File: src/rtl/s2_cfg_sequencer.sv
// rtl/s2_cfg_sequencer.sv - load/commit/settle configuration sequencer for an array of S2 logic cells
// Optional feature macro: CFG_PARITY_EN (9-bit config words with odd parity, sticky err output)
module s2_cfg_sequencer #(
  parameter int NUM_CELLS  = 4,
  parameter int SETTLE_CYC = 2
) (
  input  logic                   clk,
  input  logic                   clr,
  input  logic                   start,
  input  logic                   abort,
  input  logic                   in_valid,
`ifdef CFG_PARITY_EN
  input  logic [8:0]             in_data,
`else
  input  logic [7:0]             in_data,
`endif
  output logic                   in_ready,
  output logic [8*NUM_CELLS-1:0] cfg_out,
  output logic                   cell_clr,
  output logic                   busy,
`ifdef CFG_PARITY_EN
  output logic                   cfg_done,
  output logic                   err
`else
  output logic                   cfg_done
`endif
);

  localparam int CW    = (NUM_CELLS > 1) ? $clog2(NUM_CELLS) : 1;
  localparam int CFG_W = 8 * NUM_CELLS;
  localparam logic [CW-1:0] LAST_IDX    = CW'(NUM_CELLS - 1);
  localparam logic [3:0]    SETTLE_INIT = 4'(SETTLE_CYC - 1);

  typedef enum logic [1:0] {
    IDLE   = 2'd0,
    LOAD   = 2'd1,
    SETTLE = 2'd2,
    RUN    = 2'd3
  } state_t;

  state_t           state, state_nxt;
  logic [CW-1:0]    cnt, cnt_nxt;
  logic [3:0]       settle_cnt, settle_nxt;
  logic [CFG_W-1:0] shadow, shadow_nxt, shadow_wr;
  logic [CFG_W-1:0] cfg_nxt;
  logic             accept;
  logic             word_ok;
`ifdef CFG_PARITY_EN
  logic             err_nxt;
`endif

  // in_ready is a pure decode of state so a word can be taken on the first LOAD cycle
  assign in_ready = (state == LOAD);
  assign accept   = in_valid & in_ready;

`ifdef CFG_PARITY_EN
  // Odd parity: all nine bits must XOR to one
  assign word_ok = ^in_data;
`else
  assign word_ok = 1'b1;
`endif

  // Next-state, counters, shadow write and atomic commit
  always_comb begin
    state_nxt  = state;
    cnt_nxt    = cnt;
    settle_nxt = settle_cnt;
    shadow_nxt = shadow;
    cfg_nxt    = cfg_out;
`ifdef CFG_PARITY_EN
    err_nxt    = err;
`endif
    shadow_wr  = shadow;
    shadow_wr[{cnt, 3'b000} +: 8] = in_data[7:0];

    case (state)
      IDLE: begin
        if (start) begin
          state_nxt = LOAD;
          cnt_nxt   = '0;
`ifdef CFG_PARITY_EN
          err_nxt   = 1'b0;
`endif
        end
      end
      LOAD: begin
        if (abort) begin
          state_nxt  = IDLE;
          shadow_nxt = '0;
        end else if (accept) begin
          if (!word_ok) begin
            state_nxt  = IDLE;
            shadow_nxt = '0;
`ifdef CFG_PARITY_EN
            err_nxt    = 1'b1;
`endif
          end else if (cnt == LAST_IDX) begin
            // Last word goes straight into cfg_out along with the rest of the shadow
            shadow_nxt = shadow_wr;
            cfg_nxt    = shadow_wr;
            settle_nxt = SETTLE_INIT;
            state_nxt  = SETTLE;
          end else begin
            shadow_nxt = shadow_wr;
            cnt_nxt    = cnt + 1'b1;
          end
        end
      end
      SETTLE: begin
        if (settle_cnt == 4'd0) begin
          state_nxt = RUN;
        end else begin
          settle_nxt = settle_cnt - 4'd1;
        end
      end
      RUN: begin
        if (start) begin
          state_nxt = LOAD;
          cnt_nxt   = '0;
`ifdef CFG_PARITY_EN
          err_nxt   = 1'b0;
`endif
        end
      end
      default: state_nxt = IDLE;
    endcase
  end

  // State, counters and shadow register
  always_ff @(posedge clk or posedge clr) begin
    if (clr) begin
      state      <= IDLE;
      cnt        <= '0;
      settle_cnt <= 4'd0;
      shadow     <= '0;
    end else begin
      state      <= state_nxt;
      cnt        <= cnt_nxt;
      settle_cnt <= settle_nxt;
      shadow     <= shadow_nxt;
    end
  end

  // Registered outputs derived from the next state so they change on the transition edge
  always_ff @(posedge clk or posedge clr) begin
    if (clr) begin
      cfg_out  <= '0;
      cell_clr <= 1'b1;
      busy     <= 1'b0;
      cfg_done <= 1'b0;
`ifdef CFG_PARITY_EN
      err      <= 1'b0;
`endif
    end else begin
      cfg_out  <= cfg_nxt;
      cell_clr <= (state_nxt != RUN);
      busy     <= (state_nxt == LOAD) || (state_nxt == SETTLE);
      cfg_done <= (state_nxt == RUN);
`ifdef CFG_PARITY_EN
      err      <= err_nxt;
`endif
    end
  end

endmodule

File: config.mk
export PLATFORM = asap7
export DESIGN_NAME = s2_cfg_sequencer
export DESIGN_NICKNAME = d
export VERILOG_FILES = /design/src/rtl/s2_cfg_sequencer.sv
export SDC_FILE = /design/constraint.sdc
export NUM_CORES = 1
export LEC_CHECK = 0
export BUFFER_PORTS_ARGS = -buffer_cell BUFx3_ASAP7_75t_R
export CORE_AREA = 3 3 12 12.2
export CORNER = BC
export DETAILED_ROUTE_END_ITERATION = 7
export DIE_AREA = 0 0 15 15.2
export PLACE_DENSITY = 0.8
export SLEW_MARGIN = 5
export SYNTH_ARGS = -nofsm -noshare
export SYNTH_HDL_FRONTEND = slang
export SYNTH_SLANG_ARGS = --single-unit
File: constraint.sdc
# times in ps, capacitances in fF
create_clock -name clk -period 265 [get_ports clk]
set_input_delay 53 -clock clk [delete_from_list [all_inputs] [get_ports clk]]
set_output_delay 53 -clock clk [all_outputs]
set_load 0.5 [all_outputs]
==> reports/metrics.cfg, run 1 <==
[floorplanning]
num_rows=33
die_w_um=15
start_util=0.544
die_area_um2=228
dieHeight_um=15.2
num_io_pins=49
coreArea_um2=79.9

[route]
routed_via_density=6.08
final_antenna_net_count=0
drt-m2-wl_um=281
drc=0
topRoutingLayerUsed=M5
wl_m3_um=422
drtPass1Iterations=4
m4_length_um=78
wl_per_cell_um=1.77
wirelength_um=840
via_count=2883
drt-initial-drc-count=65

[global_route]
grt_max_degree=39
grt_pass1_vias=2582
track_usage=0.0459
grt.overflow.total=0
grt_pass1_wl_mm=1.35

[sta]
finalHoldViolations=0
drv_slew=0
timing.final.ws_setup_ps=32.7
relSlewSlack=0.700
setup_viol_count_final=0
clock_skew_ps=4.02
layout_min_cycle_time_ps=232
finalSetupTns_ps=0
fmax_mhz=4310
worst_pin_slew_ps=95.9
fin_crit_sh=0.876
rsz0062_at_grt=no

[clocking]
insertion_delay_ps=46
postCtsSetupBuffers=0
clockBufferDepth=2
tritoncts=built
cts_inserted_buffers=9
clockRootBuffer=BUFx2
cts_sinks=67
cts_hold_buffers=0
htreeDepth=3
cts_resized=0
clk_pin_slew_ps=26

[worst_setup_path]
critical_path.max_fanout=9
required_ps=212
worstSetupEndpointType=output port
critical_path_class=flop to output port
arrival_ps=179
startpoint_type=flop

[placed_design]
placed_cells=459
dpl.hpwl_um=653
place_ws_ps=63.7
gp_congestion=0.521
port-buffer-count=48
place_area_um2=52.1

[synthesis]
ys_types=30
synth_warnings=1
syn_area_um2=43.4
avgSynthCellArea_um2=0.152
ys_seq_elements=67
ys.flop_type=DFFASRHQNx1
synthArstFlopShare=1.00
syn_inst=286
yosysSeqAreaShare=0.585

[outcome]
status=finished clean

[final_layout]
nNetsFinal=417
layout_commonest_cell=INVx1
post-route-util=0.670
area_growth_syn_to_layout_pct=23.2
stdcell_count=474
final_area_um2=53.5
layout_common_cells=INVx1, DFFASRHQNx1, TIEHIx1
num_antenna_cells=0
drive_gt1_frac=0.255

[flow_run]
drv_cap=0

[pwr]
powerDensity_nw_per_um2=22700
p_leak_nw=26.5
ir_drop_v=0.00480

[hold_path]
hp-class=primary input to flop

-- critical path, cell delays in order (launching register included) --
cell	delay, ps
DFFASRHQNx1	69
NAND2x1	30
INVx1	16
BUFx3	16
-- per-layer routing --
metal,vias to the layer above,track usage
M7,-,0
M6,0,0
M5,0,0.0226
M4,44,0.0169
M3,171,0.0909
M2,1584,0.0941
M1,1084,-
-- per-stage QoR --
step / hold slack [ps] / power, mW
after detailed placement: 38.5 / 0.988
after floorplan: 36.9 / 0.810
after global routing: 17.5 / 1.27
after CTS: 19.4 / 1.23
final: 19.3 / 1.22
after global placement: 37.9 / 0.982
-- flip-flops by register name, summed over array words and instances, names as in the netlist --
| signal | cells |
|---|---|
| cfg_out | 32 |
| shadow | 24 |
| settle_cnt | 4 |
| cnt | 2 |
| state | 2 |
| busy | 1 |
| cell_clr | 1 |
| cfg_done | 1 |
-- final cells by class --
| class | instances | area (µm²) |
|---|---|---|
| Clock inverter | 3 | 0.248 |
| Tie cell | 67 | 2.93 |
| Sequential cell | 67 | 25.4 |
| Clock buffer | 12 | 1.24 |
| Fill cell | 399 | 26.3 |
| Tap cell | 66 | 1.92 |
| Multi-Input combinational cell | 135 | 13.9 |
| Inverter | 72 | 3.21 |
| Timing Repair Buffer | 52 | 4.67 |
-- cell families (layout without fill, tap and decap cells) --
group	Yosys count	after routing	synth area share
compound gates	68	68	0.174
xor+xnor	1	1	0.00403
buf+inv	83	139	0.0980
flops	67	67	0.585
other cells	1	67	0.00101
simple gates	66	66	0.138
-- worst paths after layout --
check	slack, ps	cells after the start	from	to
setup / recovery	33	3	state[1]	in_ready
hold / removal	19	3	in_data[2]	cfg_out[26]
setup reg to reg	60	4	cnt[1]	busy
hold reg to reg	39	1	cfg_out[25]	cfg_out[25]
max in group asynchronous	173	3	clr	shadow[5]
min in group asynchronous	23	2	clr	cfg_out[4]
-- cell usage after synthesis, types with 2 or more instances --
library cell / instances / area, µm²
AND4x1: 3 / 0.306
OR3x1: 7 / 0.612
AO21x1: 4 / 0.350
AND2x2: 2 / 0.175
AO22x1: 8 / 1.05
AO32x1: 16 / 1.87
BUFx3: 5 / 0.437
BUFx6f: 2 / 0.292
INVx1: 70 / 3.06
OA21x2: 26 / 2.65
DFFASRHQNx1: 67 / 25.4
BUFx2: 3 / 0.219
NAND2x1: 38 / 3.32
AND3x1: 7 / 0.612
NOR2x1: 3 / 0.262
OAI21x1: 11 / 1.28
-- power by group --
group | internal, mW | switching (mW)
logic | 0.237 | 0.182
clock network | 0.111 | 0.137
registers | 0.475 | 0.0743
total | 0.823 | 0.393
No activity file was read; power rests on OpenSTA's default activity.
==> run 2: changes to the inputs <==
Settings changed: CORE_AREA 3 3 12 12.2 to 3 3 12.7 12.9, DIE_AREA 0 0 15 15.2 to 0 0 15.7 15.9, PLACE_DENSITY 0.8 to 0.71.
==> run 2 against run 1 <==
  * Total power grew 2.1%
  * Clock power grew 11%
  * Combinational power is essentially flat
  * Flip-flop and latch count is the same
  * Sequential power is essentially flat
  * Critical path depth grew 1
  * Via count shrank 0.66%
  * Die area grew 9.5%
  * Highest routed layer unchanged
==> reports/metrics.cfg, run 2 (synthesis gave the netlist of run 1 again) <==
[worst_setup_path]
worstSetupEndpointType=output port
reg2reg_slack_ps=61
critical_path_class=flop to output port
arrival_ps=174
required_ps=212
r2r_start=state[0]
critical_path.max_fanout=9
r2r_end=cfg_out[4]
reg2regPathDepth=4
startpoint_type=flop

[sta]
clock_skew_ps=3.27
worst_pin_slew_ps=109
setup_viol_count_final=0
timing.hold.ws_ps=21.1
finalSetupTns_ps=0
fmax_mhz=4400
fin_crit_sh=0.857
drv_slew=0
layout_min_cycle_time_ps=227
rsz0062_at_grt=no
finalHoldViolations=0
relSlewSlack=0.660

[pwr]
powerDensity_nw_per_um2=23000
combPwrFrac=0.337
cell_internal_pwr_uw=859
power_frac_clock=0.222
ir_drop_v=0.00576
seq_power_share=0.441
p_sw_uw=382
p_leak_nw=26.7
swShare=0.308

[clocking]
postCtsSetupBuffers=0
cts_inserted_buffers=9
tritoncts=built
htreeDepth=3
clockRootBuffer=BUFx2
clockBufferDepth=2
cts_resized=0
cts_hold_buffers=0
insertion_delay_ps=45
cts_sinks=67
clk_pin_slew_ps=24

[route]
drc=0
via_count=2864
routed_via_density=5.98
wl_per_cell_um=1.77
final_antenna_net_count=0
wirelength_um=849
drtPass1Iterations=3
drt-initial-drc-count=105

[final_layout]
multi_input_area_um2=13.9
largest_reg_flops=32
num_antenna_cells=0
drive_gt1_frac=0.257
n_fill_cell=501
top_register=cfg_out
top_regs=cfg_out (32), shadow (24), settle_cnt (4)
final-seq-area_um2=25.4
nNetsFinal=418
layout_commonest_cell=INVx1
area_growth_syn_to_layout_pct=24.0
layout_common_cells=INVx1, DFFASRHQNx1, TIEHIx1

[hold_path]
hold_start=in_data[0]
min_path_cells=3
hp-class=primary input to flop
min_to=cfg_out[24]

[floorplanning]
die_area_um2=250
num_io_pins=49
num_rows=35
start_util=0.476
die_w_um=15.7
dieHeight_um=15.9
coreArea_um2=91.3

[placed_design]
port-buffer-count=48
dpl.hpwl_um=660
gp_congestion=0.533

[global_route]
track_usage=0.0425
grt_max_degree=33
grt_pass1_vias=2607
grt_pass1_wl_mm=1.37
grt.overflow.total=0

[flow_run]
drv_cap=0

[outcome]
status=finished clean

==> run 2: final cells by class <==
class                           instances  share of cell area
Inverter                               72              0.0595
Sequential cell                        67               0.471
Tap cell                               70              0.0379
Multi-Input combinational cell        135               0.258
Clock buffer                           15              0.0311
Timing Repair Buffer                   53              0.0871
Tie cell                               67              0.0544
==> run 2: how the worst max path moves through the flow <==
stage / startpoint / to / slack (ps) / cells after the start
after detailed placement: abort / cfg_out[13] / 60 / 5
after global routing: state[0] / in_ready / 28 / 4
final: state[0] / in_ready / 38 / 4
after global placement: abort / cfg_out[15] / 62 / 5
after CTS: state[0] / in_ready / 38 / 4
after floorplan: clr / cell_clr / 35 / 1
==> run 2: worst max-delay path, cell delays in order, from the launching register on <==
cell         delay, ps
DFFASRHQNx1         61
INVx3               17
NAND2x1             19
INVx1               15
BUFx3               16
==> run 2: per-layer routing <==
metal | wire length, µm | global-route usage
M7 | 0 | 0
M6 | 0 | 0
M5 | 46 | 0.0163
M4 | 117 | 0.0267
M3 | 381 | 0.0759
M2 | 304 | 0.0904
==> run 2: through the flow <==
step,setup slack [ps],area [µm²],instances,utilization,power [mW]
after detailed placement,59.7,52.2,464,0.571,0.989
after floorplan,35.2,46.3,352,-,0.810
after global routing,28.3,53.9,479,0.590,1.30
final,37.8,53.9,479,0.590,1.24
after CTS,37.6,53.9,479,0.590,1.25
after global placement,61.8,52.2,464,0.571,0.984
==> run 2: power groups by stage <==
stage / logic, mW / registers [mW] / clock network [mW]
after floorplan: 0.259 / 0.551 / 0
after global placement: 0.425 / 0.559 / 0
after detailed placement: 0.428 / 0.560 / 0
after CTS: 0.430 / 0.549 / 0.275
after global routing: 0.452 / 0.556 / 0.288
final: 0.418 / 0.548 / 0.276
==> run 3: changes to the inputs <==
Clock period 265 ps to 233 ps, I/O delays scaled along.
==> run 3 against run 2 <==
  * Critical path type unchanged
  * Core utilization rose by 0.11 points
  * Worst hold slack got worse by 6.9 ps
  * Setup slack got worse by 28 ps
  * Clock power rose by 12%
  * Critical path depth did not move
  * Critical endpoint unchanged
  * Sequential share of layout area fell by 0.089 points
  * Clock-buffer cell count rose by 1
  * Combinational power rose by 15%
  * Via count rose by 0.17%
==> reports/metrics.cfg, run 3 (synthesis gave the netlist of run 1 again) <==
[worst_setup_path]
arrival_ps=176
worstSetupEndpointType=output port
path_buf_inv=3
crit_chain=INVx3, NAND2x1, INVx1, BUFx3
critical_path_class=flop to output port
critPathTopFamily=flip-flops
slowest_delay_ps=61
startpoint_type=flop
required_ps=186
crit_path_top_delay_cell=DFFASRHQNx1
critical_path.max_fanout=9

[final_layout]
layout_commonest_cell=INVx1
stdcell_count=481
top_register=cfg_out
top_regs=cfg_out (32), shadow (24), settle_cnt (4)
post-route-util=0.591
layout_common_cells=INVx1, DFFASRHQNx1, TIEHIx1
drive_gt1_frac=0.260
num_antenna_cells=0
area_growth_syn_to_layout_pct=24.2
nNetsFinal=419
largest_reg_flops=32

[placed_design]
dpl.hpwl_um=664
place_ws_ps=37.1
port-buffer-count=48
gp_congestion=0.527
placed_cells=465

[route]
drtPass1Iterations=4
wl_per_cell_um=1.81
via_count=2869
wirelength_um=870
wl_m3_um=399
final_antenna_net_count=0
routed_via_density=5.96
drt-initial-drc-count=111
drt-m2-wl_um=324
drc=0
m4_length_um=111

[sta]
drv_slew=0
timing.final.ws_setup_ps=10.3
finalSetupTns_ps=0
finalHoldViolations=0
fmax_mhz=4490
worst_pin_slew_ps=93.3
fin_crit_sh=0.956
clock_skew_ps=4.49
setup_viol_count_final=0
rsz0062_at_grt=no
layout_min_cycle_time_ps=223
relSlewSlack=0.708

[global_route]
grt_max_degree=29
grt_pass1_vias=2615
grt.overflow.total=0
track_usage=0.0425
grt_pass1_wl_mm=1.36

[flow_run]
drv_cap=0

[clocking]
clk_pin_slew_ps=25
clockRootBuffer=BUFx2
tritoncts=built
cts_hold_buffers=0
cts_resized=0
clockBufferDepth=2
cts_inserted_buffers=9
postCtsSetupBuffers=0
insertion_delay_ps=46
htreeDepth=3
cts_sinks=67

[pwr]
ir_drop_v=0.00658
p_leak_nw=26.8
powerDensity_nw_per_um2=26100

[floorplanning]
dieHeight_um=15.9
start_util=0.476
num_rows=35
coreArea_um2=91.3
num_io_pins=49
die_w_um=15.7
die_area_um2=250

[outcome]
status=finished clean

[hold_path]
hp-class=primary input to async pin

==> run 3: cell count changes in the layout (fill, tap and decap cells not counted), sizes merged <==
cell / previous run / this run
BUF: 68 / 70
==> run 3: report_power, final <==
part           internal (mW)  switching [mW]  leakage, nW
registers              0.540          0.0804         7.24
logic                  0.270           0.210         18.3
clock network          0.163           0.147         1.28
total                  0.974           0.437         26.8
==> run 3: path summary, 6_finish.rpt <==
kind,from,endpoint,slack (ps),depth (start not counted)
worst max-delay path,state[0],in_ready,10,4
worst min-delay path,clr,shadow[2],14,2
worst max register to register,cnt[0],settle_cnt[0],33,4
worst min register to register,cfg_out[25],cfg_out[25],38,1
max in group asynchronous,clr,shadow[5],159,3
min in group clk,in_data[0],cfg_out[24],15,3
==> run 3: worst reg2reg max path, stage delays in order (launching register included) <==
cell,delay (ps)
DFFASRHQNx1,58
OR2x2,25
OR5x2,61
NAND2x1,26
OA21x2,19
==> run 3: metrics by stage <==
step / cell area, µm² / hold slack [ps] / power, mW
after floorplan: 46.3 / 36.9 / 0.921
after global routing: 54.0 / 12.4 / 1.47
after global placement: 52.3 / 37.8 / 1.12
final: 54.0 / 14.3 / 1.41
after detailed placement: 52.3 / 38.4 / 1.13
after CTS: 54.0 / 14.8 / 1.43
==> run 3: area by class of cell <==
class	count	area, µm²
Tap cell	70	2.04
Tie cell	67	2.93
Sequential cell	67	25.4
Fill cell	499	37.4
Clock buffer	16	1.69
Timing Repair Buffer	54	4.78
Multi-Input combinational cell	135	13.9
Inverter	72	3.21
==> run 3: metal layers <==
layer  track usage  vias to the layer above  share of wire
M7               0                        -              0
M4          0.0247                       34           0.13
M3          0.0762                      168           0.46
M1               -                     1089              -
M6               0                        0              0
M2          0.0943                     1578           0.37
M5          0.0137                        0          0.039
